===== config.mk =====
export PLATFORM = ihp-sg13g2
export DESIGN_NAME = perf_snapshot_tx_flat
export DESIGN_NICKNAME = d
export VERILOG_FILES = /design/src/rtl/perf_snapshot_tx_pkg.sv /design/src/rtl/perf_snapshot_tx_if.sv /design/src/rtl/perf_frame_mux.sv /design/src/rtl/perf_snapshot_tx.sv /design/src/flat_wrapper.sv
export SDC_FILE = /design/constraint.sdc
export NUM_CORES = 1
export LEC_CHECK = 0
export ABC_AREA = 0
export BUFFER_PORTS_ARGS = -buffer_cell sg13g2_buf_2
export CORE_ASPECT_RATIO = 0.6
export CORE_MARGIN = 20
export CORE_UTILIZATION = 30
export CTS_CLUSTER_SIZE = 8
export DETAILED_ROUTE_END_ITERATION = 10
export PLACE_DENSITY = 0.55
export SYNTH_ARGS = -nofsm -noshare
export SYNTH_HDL_FRONTEND = slang
export SYNTH_SLANG_ARGS = --single-unit

===== constraint.sdc =====
create_clock -name clk -period 1.31 [get_ports clk]
set_input_delay 0.262 -clock clk [delete_from_list [all_inputs] [get_ports clk]]
set_output_delay 0.262 -clock clk [all_outputs]
set_load 0.005 [all_outputs]

===== src/rtl/perf_snapshot_tx_pkg.sv =====
// Shared types and constants for the performance-counter snapshot transmitter.
package perf_pkg;

   typedef enum logic [1:0] {
      IDLE = 2'd0,
      SEND = 2'd1,
      DONE = 2'd2
   } perf_state_e;

   localparam int unsigned PERF_FRAME_LEN = 10;
   localparam int unsigned PERF_IDX_W     = 4;
   localparam logic [7:0]  PERF_HDR_DELTA_XOR = 8'h01;
   localparam logic [PERF_IDX_W-1:0] PERF_LAST_IDX = PERF_IDX_W'(PERF_FRAME_LEN - 1);

   typedef struct packed {
      logic [31:0] cyc;
      logic [31:0] ins;
   } perf_snap_t;

   // XOR of the eight payload bytes; the header never takes part.
   function automatic logic [7:0] perf_xor_fold(input perf_snap_t s);
      return s.cyc[31:24] ^ s.cyc[23:16] ^ s.cyc[15:8] ^ s.cyc[7:0] ^
             s.ins[31:24] ^ s.ins[23:16] ^ s.ins[15:8] ^ s.ins[7:0];
   endfunction

endpackage


===== src/rtl/perf_snapshot_tx_if.sv =====
// Byte-wide valid/ready stream carrying the snapshot report frame.
interface perf_snapshot_tx_if;
   logic [7:0] tx_data;
   logic       tx_valid;
   logic       tx_ready;

   modport master (output tx_data, output tx_valid, input tx_ready);
   modport slave  (input tx_data, input tx_valid, output tx_ready);
endinterface


===== src/rtl/perf_frame_mux.sv =====
// Maps a frame byte index and the captured payload onto the outgoing byte.
module perf_frame_mux
   import perf_pkg::*;
(
   input  logic [PERF_IDX_W-1:0] idx,
   input  logic [7:0]            header,
   input  perf_snap_t            payload,
   output logic [7:0]            frame_byte_c
);

   always_comb begin
      frame_byte_c = 8'h00;
      case (idx)
         4'd0:    frame_byte_c = header;
         4'd1:    frame_byte_c = payload.cyc[31:24];
         4'd2:    frame_byte_c = payload.cyc[23:16];
         4'd3:    frame_byte_c = payload.cyc[15:8];
         4'd4:    frame_byte_c = payload.cyc[7:0];
         4'd5:    frame_byte_c = payload.ins[31:24];
         4'd6:    frame_byte_c = payload.ins[23:16];
         4'd7:    frame_byte_c = payload.ins[15:8];
         4'd8:    frame_byte_c = payload.ins[7:0];
         4'd9:    frame_byte_c = perf_xor_fold(payload);
         default: frame_byte_c = 8'h00;
      endcase
   end

endmodule


===== src/rtl/perf_snapshot_tx.sv =====
// Captures cycle/instret counters on request and streams a 10-byte report frame.
// PERF_SNAP_DELTA_EN: payload carries deltas since the previous snapshot, header ^ 8'h01.
module perf_snapshot_tx
   import perf_pkg::*;
#(
   parameter logic [7:0] HEADER = 8'hA5
) (
   input  logic                      clk,
   input  logic                      rst,
   input  logic [31:0]               cycle_count,
   input  logic [31:0]               instr_retired,
   input  logic                      snap_req,
   perf_snapshot_tx_if.master        tx,
   output logic                      busy,
   output logic                      frame_done,
   output logic                      overrun
);

   perf_state_e           state_q, state_d;
   logic [PERF_IDX_W-1:0] idx_q, idx_d;
   perf_snap_t            snap_q, snap_d;
   logic                  overrun_d;
   logic                  tx_valid_d;
   logic [7:0]            tx_data_d;
   logic                  busy_d;
   logic                  frame_done_d;
   logic                  accept_c;
   logic [7:0]            header_c;
   perf_snap_t            payload_c;
   logic [7:0]            frame_byte_c;

   assign accept_c = tx.tx_valid && tx.tx_ready;

`ifdef PERF_SNAP_DELTA_EN
   perf_snap_t prev_q, prev_d;
   logic       capture_c;

   assign capture_c = (state_q == IDLE) && snap_req;
   assign header_c  = HEADER ^ PERF_HDR_DELTA_XOR;
   assign payload_c = '{cyc: snap_d.cyc - prev_d.cyc, ins: snap_d.ins - prev_d.ins};

   // Old snapshot becomes the delta reference at the moment a new one is taken.
   always_comb begin
      prev_d = prev_q;
      if (capture_c) prev_d = snap_q;
   end

   always_ff @(posedge clk) begin
      if (!rst) prev_q <= '0;
      else      prev_q <= prev_d;
   end
`else
   assign header_c  = HEADER;
   assign payload_c = snap_d;
`endif

   // Byte is looked up from next-state index/snapshot so tx_data can be registered.
   perf_frame_mux u_mux (
      .idx          (idx_d),
      .header       (header_c),
      .payload      (payload_c),
      .frame_byte_c (frame_byte_c)
   );

   always_comb begin
      state_d   = state_q;
      idx_d     = idx_q;
      snap_d    = snap_q;
      overrun_d = overrun;
      case (state_q)
         IDLE: begin
            if (snap_req) begin
               state_d = SEND;
               idx_d   = '0;
               snap_d  = '{cyc: cycle_count, ins: instr_retired};
            end
         end
         SEND: begin
            if (snap_req) overrun_d = 1'b1;
            if (accept_c) begin
               if (idx_q == PERF_LAST_IDX) begin
                  state_d = DONE;
                  idx_d   = '0;
               end else begin
                  idx_d = idx_q + PERF_IDX_W'(1);
               end
            end
         end
         DONE: begin
            if (snap_req) overrun_d = 1'b1;
            state_d = IDLE;
         end
         default: state_d = IDLE;
      endcase
   end

   always_comb begin
      tx_valid_d   = (state_d == SEND);
      tx_data_d    = tx_valid_d ? frame_byte_c : 8'h00;
      busy_d       = (state_d != IDLE);
      frame_done_d = (state_d == DONE);
   end

   always_ff @(posedge clk) begin
      if (!rst) begin
         state_q     <= IDLE;
         idx_q       <= '0;
         snap_q      <= '0;
         tx.tx_valid <= 1'b0;
         tx.tx_data  <= 8'h00;
         busy        <= 1'b0;
         frame_done  <= 1'b0;
         overrun     <= 1'b0;
      end else begin
         state_q     <= state_d;
         idx_q       <= idx_d;
         snap_q      <= snap_d;
         tx.tx_valid <= tx_valid_d;
         tx.tx_data  <= tx_data_d;
         busy        <= busy_d;
         frame_done  <= frame_done_d;
         overrun     <= overrun_d;
      end
   end

endmodule


===== src/flat_wrapper.sv =====
// flat-port wrapper written by rule: the top's interface ports become plain ports
module perf_snapshot_tx_flat import perf_pkg::*;
#(
   parameter logic [7:0] HEADER = 8'hA5
)
  (clk, rst, cycle_count, instr_retired, snap_req, busy, frame_done, overrun, tx_tx_data, tx_tx_valid, tx_tx_ready);
  perf_snapshot_tx_if tx_i ();
  input  logic clk;
  input  logic rst;
  input  logic [31:0] cycle_count;
  input  logic [31:0] instr_retired;
  input  logic snap_req;
  output logic busy;
  output logic frame_done;
  output logic overrun;
  output wire logic [$bits(tx_i.tx_data)-1:0] tx_tx_data;
  output wire logic [$bits(tx_i.tx_valid)-1:0] tx_tx_valid;
  input wire logic [$bits(tx_i.tx_ready)-1:0] tx_tx_ready;
  assign tx_tx_data = tx_i.tx_data;
  assign tx_tx_valid = tx_i.tx_valid;
  assign tx_i.tx_ready = tx_tx_ready;
  perf_snapshot_tx #(.HEADER(HEADER)) u_core (.clk(clk), .rst(rst), .cycle_count(cycle_count), .instr_retired(instr_retired), .snap_req(snap_req), .tx(tx_i), .busy(busy), .frame_done(frame_done), .overrun(overrun));
endmodule

## Word-level counts from Yosys, hierarchy flattened

Index checks and enable logic that the tools add are counted.

- Bits in registers: 82
- Bits of input ports: 68
- Output and inout port bits: 12

- Add/subtract/negate cells: 1
- Equal/unequal tests: 14
- Muxes and demuxes: 11
- Bitwise logic cells: 7
- Reduce and logical (&&, ||, !) cells: 7

Operators by type and width:

| kind | number |
|---|---|
| 64-bit 2-to-1 mux | 2 |
| 8-bit one-hot mux with 10 select lines | 1 |
| 8-bit bitwise XOR | 7 |
| 4-bit by 3-bit equality test with 1-bit output (second input constant) | 4 |
| 4-bit equality test (second input constant) | 3 |
| 4-bit 2-to-1 mux | 3 |
| 4-bit by 2-bit equality test with 1-bit output (second input constant) | 2 |
| 4-bit one-hot mux with 2 select lines | 1 |
| 2-bit 2-to-1 mux | 3 |
| 4-bit by 1-bit adder with 4-bit output (second input constant) | 1 |
| 2-bit by 1-bit equality test with 1-bit output (second input constant) | 2 |
| 2-bit equality test (second input constant) | 2 |
| 4-bit by 1-bit equality test with 1-bit output (second input constant) | 1 |
| 4-bit logical NOT | 1 |
| 2-bit one-hot mux with 2 select lines | 1 |
| 2-bit AND reduction | 2 |
| 2-bit logical NOT | 1 |
| 2-bit nonzero test | 1 |
| 2-bit OR reduction | 1 |
| 1-bit logical AND | 1 |

## Depth between registers and ports, before layout

Gate-level depths: netlist of the first run.

- Depth after elaboration: 10
- Gate-level depth with buffers: 10

## Cells and area by module

A second synthesis of the first run with hierarchy kept.

- Cells, all modules: 435
- Area, all modules: 8,830.2 um^2

By module, submodules not included:

| module | instances | cells each | area an instance (um^2) |
|---|---|---|---|
| perf_snapshot_tx | 1 | 275 | 6,606.2 |
| perf_frame_mux | 1 | 160 | 2,224.0 |

## Worst setup path after synthesis of the first run

OpenSTA, ideal clock, no wires.

- Kind: reg-to-reg
- From: register u_core.state_q[1]
- To: register u_core.tx.tx_data[0] (netlist name)
- Setup time: 127 ps
- Data arrival time: 1,249 ps
- Setup slack: -66 ps
- Stages on the path, launching flop included: 10
- Path buffers: 2
- Clock period less this slack: 1,376 ps
- Path through: dfrbpq_1 buf_16 nand2b_2 or4_1 a221oi_1 buf_4 a221oi_1 mux2_1 a21o_1 a21oi_1

- Longest elaborated chain between the ends: 10
- Elaborated cells between the ends (all ways): 28

RTL lines:

| item | RTL line | text |
|---|---|---|
| start, declared | perf_snapshot_tx.sv:19 | `perf_state_e state_q, state_d;` |
| start signal, assigned | perf_snapshot_tx.sv:115 | `state_q <= state_d;` |
| 2-bit logical NOT | perf_snapshot_tx.sv:70 | `case (state_q)` |
| 64-bit 2-to-1 mux | perf_snapshot_tx.sv:70 |  |
| 8-bit bitwise XOR (4 in a row) | perf_snapshot_tx_pkg.sv:22 | `return s.cyc[31:24] ^ s.cyc[23:16] ^ s.cyc[15:8] ^ s.cyc[7:0] ^` |
| 8-bit bitwise XOR (3 in a row) | perf_snapshot_tx_pkg.sv:23 | `s.ins[31:24] ^ s.ins[23:16] ^ s.ins[15:8] ^ s.ins[7:0];` |
| 8-bit one-hot mux with 10 select lines | perf_frame_mux.sv:13 | `case (idx)` |

Several ways; a longest one is shown, not always the timed one.
A chain may end at the register's enable or synchronous reset.

## Worst setup path after layout of the first run

- From: register u_core.state_q[1]
- To: register u_core.tx.tx_data[0] (netlist name)

- Longest elaborated chain between the ends: 10
- Elaborated cells between the ends (all ways): 28

RTL lines:

| item | RTL line |
|---|---|
| 2-bit logical NOT | perf_snapshot_tx.sv:70 |
| 64-bit 2-to-1 mux | perf_snapshot_tx.sv:70 |
| 8-bit bitwise XOR (4 in a row) | perf_snapshot_tx_pkg.sv:22 |
| 8-bit bitwise XOR (3 in a row) | perf_snapshot_tx_pkg.sv:23 |
| 8-bit one-hot mux with 10 select lines | perf_frame_mux.sv:13 |

Several ways; a longest one is shown, not always the timed one.

==> results of run 1 <==
## flip-flops by register name (all words and copies together) (netlist names)
register,count
u_core.idx_q,4
u_core.snap_q,64
u_core.state_q,2
u_core.tx.tx_data,8
u_core.busy,1
u_core.overrun,1
## power groups by stage
stage,Sequential (uW),Clock (uW),Combinational [uW]
after floorplan,3530,0,590
after global placement,3570,0,860
after detailed placement,3570,0,869
after CTS,3540,2860,890
after global routing,3550,2970,992
final,3540,2810,902
## repair_timing
action,4_1_cts,5_1_grt
endpoints found under the setup margin,36,32
resized for setup,17,21
pin swaps,12,8
endpoints found under the hold margin,0,0
setup buffers,12,8
## cells by family after synthesis
family / synth area share, %
buf+inv: 5.47
xor+xnor: 16.0
compound gates: 12.8
flops: 43.3
simple gates: 16.2
other cells: 0.0801
mux: 6.21
## cells in the final DEF (no fill, tap or decap), drive strengths merged
| cell | count |
|---|---|
| or2 | 1 |
| mux2 | 31 |
| nor4 | 1 |
| nand4 | 1 |
| or4 | 1 |
| nand2b | 2 |
| and4 | 2 |
| o21ai | 20 |
| a221oi | 15 |
| nand3 | 6 |
| and2 | 29 |
| dfrbpq | 80 |
| a22oi | 12 |
| xor2 | 8 |
| nand2 | 103 |
| nor2b | 6 |
| and3 | 2 |
| inv | 8 |
| buf | 224 |
| a21oi | 60 |
| nor3 | 5 |
| a21o | 6 |
| nor2 | 20 |
| tiehi | 80 |
| xnor2 | 92 |
## final timing paths
path                startpoint              endpoint  slack, ns  cells past startpoint
max          u_core.state_q[1]  u_core.tx.tx_data[0]      -0.09                      9
min           instr_retired[1]      u_core.snap_q[1]       0.13                      3
max reg2reg  u_core.state_q[1]  u_core.tx.tx_data[0]      -0.09                      9
min reg2reg     u_core.overrun        u_core.overrun       0.29                      2
## critical path, delay by kind of cell, from the launching register on
kind / cells / cell delay [ns]
DFF: 1 / 0.20
and+or+nand+nor: 1 / 0.13
AOI/OAI and AO/OA: 5 / 0.58
muxes: 1 / 0.15
buffers and inverters: 2 / 0.22
## through the flow
stage                     setup WS [ns]  std cells  utilization [%]  instance area (um^2)  TNS (ns)
after CTS                       -0.0915        809             40.9                 11800    -0.347
after floorplan                 -0.0273        625                -                  9650   -0.0273
after detailed placement         -0.176        765             37.3                 10800     -2.44
after global routing             -0.172        815             41.4                 11900     -1.07
final                           -0.0938        815             41.4                 11900    -0.475
after global placement           -0.165        765             37.3                 10800     -1.53
## routing by layer
layer   GRT usage, %  vias up
Metal5             0        -
Metal4        0.0935        0
Metal3          12.2       67
Metal2          13.2     1988
Metal1             -     2349
## final cells by class
type | instances | share of cell area [%]
multi-input combinational | 423 | 39.2
sequential | 80 | 32.9
timing repair buffer | 192 | 15.4
clock buffer | 32 | 7.19
tie | 80 | 4.87
inverter | 8 | 0.380
==> results.sh, run 1 <==
export IMPL_highest_layer="Metal4"
export IMPL_syn_avg_cell_area_um2=16.6
export IMPL_clock_path_buffers=2
export IMPL_antenna_left=0
export IMPL_finalSetupViolations=8
export IMPL_viasPerCell=5.40
export IMPL_die_area_um2=46100
export IMPL_antenna_cells=0
export IMPL_syn_inst=546
export IMPL_ys_ff_latch=80
export IMPL_crit_type="reg -> reg"
export IMPL_hold_viol_final=0
export IMPL_track_usage_pct=6.36
export IMPL_numPortBuffers=79
export IMPL_relSlewSlack_pct=90.7
export IMPL_cp_max_fo=6
export IMPL_power_density_nw_per_um2=608
export IMPL_skew_ns=0.00287
export IMPL_drive_gt1_share_pct=19.8
export IMPL_routabilityCongestion=0.514
export IMPL_hold_ws_ns=0.128
export IMPL_h_tree_depth=4
export IMPL_ir_drop_v=0.0125
export IMPL_report_final_slew_viol_count=0
export IMPL_path_clk_slew_ns=0.03
export IMPL_die_w_um=264
export IMPL_first_pass_iters=4
export IMPL_hp_class="in -> reg"
export IMPL_worstPathRequired_ns=1.48
export IMPL_area_growth_pct=31.7
export IMPL_routed_wl_metal4_um=337
export IMPL_grt_pass1_wl_mm=32.9
export IMPL_yosysMostFrequentCell="nand2_1"
export IMPL_nWellTaps=0
export IMPL_num_vias=4404
export IMPL_synth_cell_type_count=37
export IMPL_total_power_uw=7250
export IMPL_violations="max-fanout violations, negative setup slack"
export IMPL_yosys_most_used_dff="dfrbpq_1"
export IMPL_period_share_pct=107
export IMPL_die_h_um=175
export IMPL_p_leak_uw=1.12
export IMPL_layout_nets=870
export IMPL_path_cells="nand2b_2 -> buf_2 -> o21ai_1 -> a221oi_1 -> buf_4 -> a221oi_1 -> mux2_1 -> a21o_1 -> a21oi_1"
export IMPL_synth_largest_area_cell="dfrbpq_1"
export IMPL_drv_fanout=1
export IMPL_fill_cells=1830
export IMPL_grt_pass1_vias=4783
export IMPL_start_util_pct=31.4
export IMPL_pwr_share_comb_pct=12.4
export IMPL_hpwlAfterDp_mm=18.0
export IMPL_end_kind="flip-flop"
export IMPL_grt_start_max_net_pins=17
export IMPL_io_pin_count=80
export IMPL_syn_cell_area_um2=9060
export IMPL_worstPathArrival_ns=1.58
export IMPL_switching_share_pct=19.0
export IMPL_cts_sinks=80
export IMPL_seq_area_um2=3920
export IMPL_synth_area_leaders="dfrbpq_1 (43%), xnor2_1 (15%), nand2_1 (8.3%)"
export IMPL_antenna_found_initial=0
export IMPL_num_rows=34
export IMPL_outcome="complete, but fails checks"
export IMPL_p_clk_share_pct=38.8
export IMPL_seq_area_frac_synth_pct=43.3
export IMPL_post_drt_wl_per_cell_um=26.9
export IMPL_switchingPower_uw=1370
export IMPL_multi_input_area_um2=4680
export IMPL_clkLatencyLatePin_ns=0.30
export IMPL_crit_path_top_delay_cell="dfrbpq_2"
export IMPL_routed_wl_metal3_mm=11.5
export IMPL_cts_root_buf="buf_8"
export IMPL_max_freq_ghz=0.712
export IMPL_tightest_slew_ns=0.234
export IMPL_ys_warn_count=1
export IMPL_first_iter_violations=190
export IMPL_remaining_drc_errors=0
export IMPL_cts_tree="done"
export IMPL_fin_ws_ns=-0.0938
export IMPL_period_minus_slack_ns=1.40
export IMPL_start_kind="flip-flop"
export IMPL_routed_wl_mm=21.9
export IMPL_crit_top_cell="a221oi_1"
export IMPL_seqPwrFrac_pct=48.8
export IMPL_rsz0062_at_grt="true"
export IMPL_synth_common_cells="nand2_1 (103), xnor2_1 (92), dfrbpq_1 (80), a21oi_1 (59), mux2_1 (31)"
export IMPL_cpPeakStageDelay_ns=0.20
export IMPL_drv_cap=0
export IMPL_cts_buffers=17
export IMPL_metal2_length_mm=10.1
export IMPL_internal_power_uw=5880
export IMPL_coreArea_um2=28800
export IMPL_ctsHoldBuffers=0
export IMPL_overflow=0
export IMPL_synth_top_cell_area_share_pct=43.3
No activity file was read; power rests on OpenSTA's default activity.
==> inputs of run 2 (changes only) <==
--- a/config.mk
+++ b/config.mk
@@ -12,6 +12,7 @@
 export CORE_UTILIZATION = 30
 export CTS_CLUSTER_SIZE = 8
 export DETAILED_ROUTE_END_ITERATION = 10
+export GPL_TIMING_DRIVEN = 0
 export PLACE_DENSITY = 0.55
 export SYNTH_ARGS = -nofsm -noshare
 export SYNTH_HDL_FRONTEND = slang
==> run 2 against run 1 <==
The run still ends with max-fanout violations, negative setup slack unresolved. Combinational power increased by 35%. Clock skew about the same. Die area stayed put. Core utilization up 4.7 points. Non-clock buffer count up 10. Wire length rose by 21%. Register-to-register slack lost 0.13 ns. Sequential share of layout area fell by 3.4 points. Worst setup slack got worse by 0.13 ns. Cell area rose by 11%. Largest power group unchanged.
==> results.sh, run 2 (same netlist as run 1, synthesis figures left out) <==
export IMPL_outcome="complete, but fails checks"
export IMPL_violations="max-fanout violations, negative setup slack"
export IMPL_hold_viol_final=0
export IMPL_period_minus_slack_ns=1.53
export IMPL_io_pin_count=80
export IMPL_h_tree_depth=4
export IMPL_first_iter_violations=282
export IMPL_area_growth_pct=46.8
export IMPL_grt_pass1_wl_mm=37.8
export IMPL_p_leak_uw=1.07
export IMPL_layout_nets=880
export IMPL_viasPerCell=5.52
export IMPL_num_rows=34
export IMPL_hpwlAfterDp_mm=20.5
export IMPL_regMostFlops="u_core.snap_q"
export IMPL_path_clk_slew_ns=0.03
export IMPL_drv_fanout=1
export IMPL_period_share_pct=117
export IMPL_cts_buffers=17
export IMPL_multi_input_area_um2=5040
export IMPL_pre_cts_ws_ns=-1.46
export IMPL_worstPathRequired_ns=1.47
export IMPL_coreArea_um2=28800
export IMPL_first_pass_iters=5
export IMPL_cpPeakStageDelay_ns=0.19
export IMPL_tightest_slew_ns=0.392
export IMPL_crit_path_top_delay_cell="dfrbpq_2"
export IMPL_max_freq_ghz=0.652
export IMPL_die_h_um=175
export IMPL_final_cell_mix="buf_2 (93), xnor2_1 (92), tiehi (80)"
export IMPL_fin_ws_ns=-0.223
export IMPL_critPathTopFamily="compound AO/OA/AOI/OAI gates"
export IMPL_antenna_left=0
export IMPL_routed_wl_mm=26.6
export IMPL_fin_setup_tns_ns=-1.46
export IMPL_track_usage_pct=7.59
export IMPL_power_density_nw_per_um2=570
export IMPL_hp_class="in -> reg"
export IMPL_start_kind="flip-flop"
export IMPL_antenna_cells=0
export IMPL_top_regs="u_core.snap_q x64, u_core.tx.tx_data x8, u_core.idx_q x4"
export IMPL_routabilityCongestion=0.509
export IMPL_grt_start_max_net_pins=17
export IMPL_clkLatencyLatePin_ns=0.30
export IMPL_cts_sinks=80
export IMPL_report_final_slew_viol_count=0
export IMPL_post_drt_wl_per_cell_um=32.2
export IMPL_final_common_cell="buf_2"
export IMPL_drv_cap=0
export IMPL_antenna_found_initial=0
export IMPL_numPortBuffers=78
export IMPL_end_kind="flip-flop"
export IMPL_seq_area_um2=3920
export IMPL_clock_path_buffers=2
export IMPL_rsz0062_at_grt="true"
export IMPL_remaining_drc_errors=0
export IMPL_drive_gt1_share_pct=31.9
export IMPL_finalSetupViolations=40
export IMPL_skew_ns=0.00307
export IMPL_worstPathArrival_ns=1.69
export IMPL_grt_pass1_vias=4878
export IMPL_nWellTaps=0
export IMPL_crit_type="reg -> reg"
export IMPL_fill_cells=1734
export IMPL_overflow=0
export IMPL_start_util_pct=31.4
export IMPL_relSlewSlack_pct=84.4
export IMPL_cp_max_fo=7
export IMPL_num_vias=4554
export IMPL_hold_ws_ns=0.136
export IMPL_cts_tree="done"
export IMPL_die_area_um2=46100
export IMPL_cts_root_buf="buf_8"
export IMPL_critPathBufInv=3
export IMPL_ir_drop_v=0.0139
export IMPL_largest_reg_flops=64
export IMPL_path_cells="buf_8 -> nand2b_2 -> or4_1 -> a221oi_1 -> buf_4 -> buf_16 -> a221oi_1 -> a21o_1 -> a21o_1 -> a21oi_2"
export IMPL_die_w_um=264
==> run 2: worst paths after layout <==
check / slack [ns] / end / from / cells after the start
worst max-delay path: -0.22 / u_core.tx.tx_data[5] / u_core.state_q[1] / 10
worst min-delay path: 0.14 / u_core.snap_q[17] / instr_retired[17] / 3
worst max register to register: -0.22 / u_core.tx.tx_data[5] / u_core.state_q[1] / 10
worst min register to register: 0.29 / u_core.overrun / u_core.overrun / 2
==> run 2: tightest hold or removal path: cells and delay by family <==
kind                   cells  cell delay (ns)
buffers and inverters      1             0.06
AOI/OAI and AO/OA          1             0.04
and+or+nand+nor            1             0.03
==> run 2: cell type report <==
| class | instances | area share (%) |
|---|---|---|
| clock buffer | 32 | 6.46 |
| sequential | 80 | 29.5 |
| buffer | 32 | 5.08 |
| tie | 80 | 4.37 |
| inverter | 8 | 0.341 |
| timing repair buffer | 170 | 16.3 |
| multi-input combinational | 423 | 37.9 |
==> run 2: metal layers <==
layer | up-vias | wire length [um] | global-route usage (%)
Metal5 | - | 5 | 0
Metal4 | 4 | 549 | 0
Metal3 | 98 | 13700 | 14.5
Metal2 | 2072 | 12300 | 16.0
Metal1 | 2380 | - | -
==> run 2: timing repair <==
action	4_1_cts	5_1_grt
hold endpoints to repair	0	0
pin swaps	35	64
endpoints found under the setup margin	72	56
gates cloned	0	0
gates resized for setup	129	66
hold buffers	0	0
setup buffers	56	11
==> run 2: report_power, final <==
part / switching [uW] / internal (uW)
sequential: 68.4 / 3460
clock: 876 / 1960
combinational: 571 / 644
==> run 2: through the flow <==
step                power [uW]  utilization [%]  cells  instance area, um^2
floorplan                 4120                -    625                 9650
finish                    7580             46.1    825                13300
global route              7820             46.1    825                13300
detailed placement        4450             36.6    729                10600
CTS                       7550             44.8    815                12900
global placement          4410             36.0    703                10400
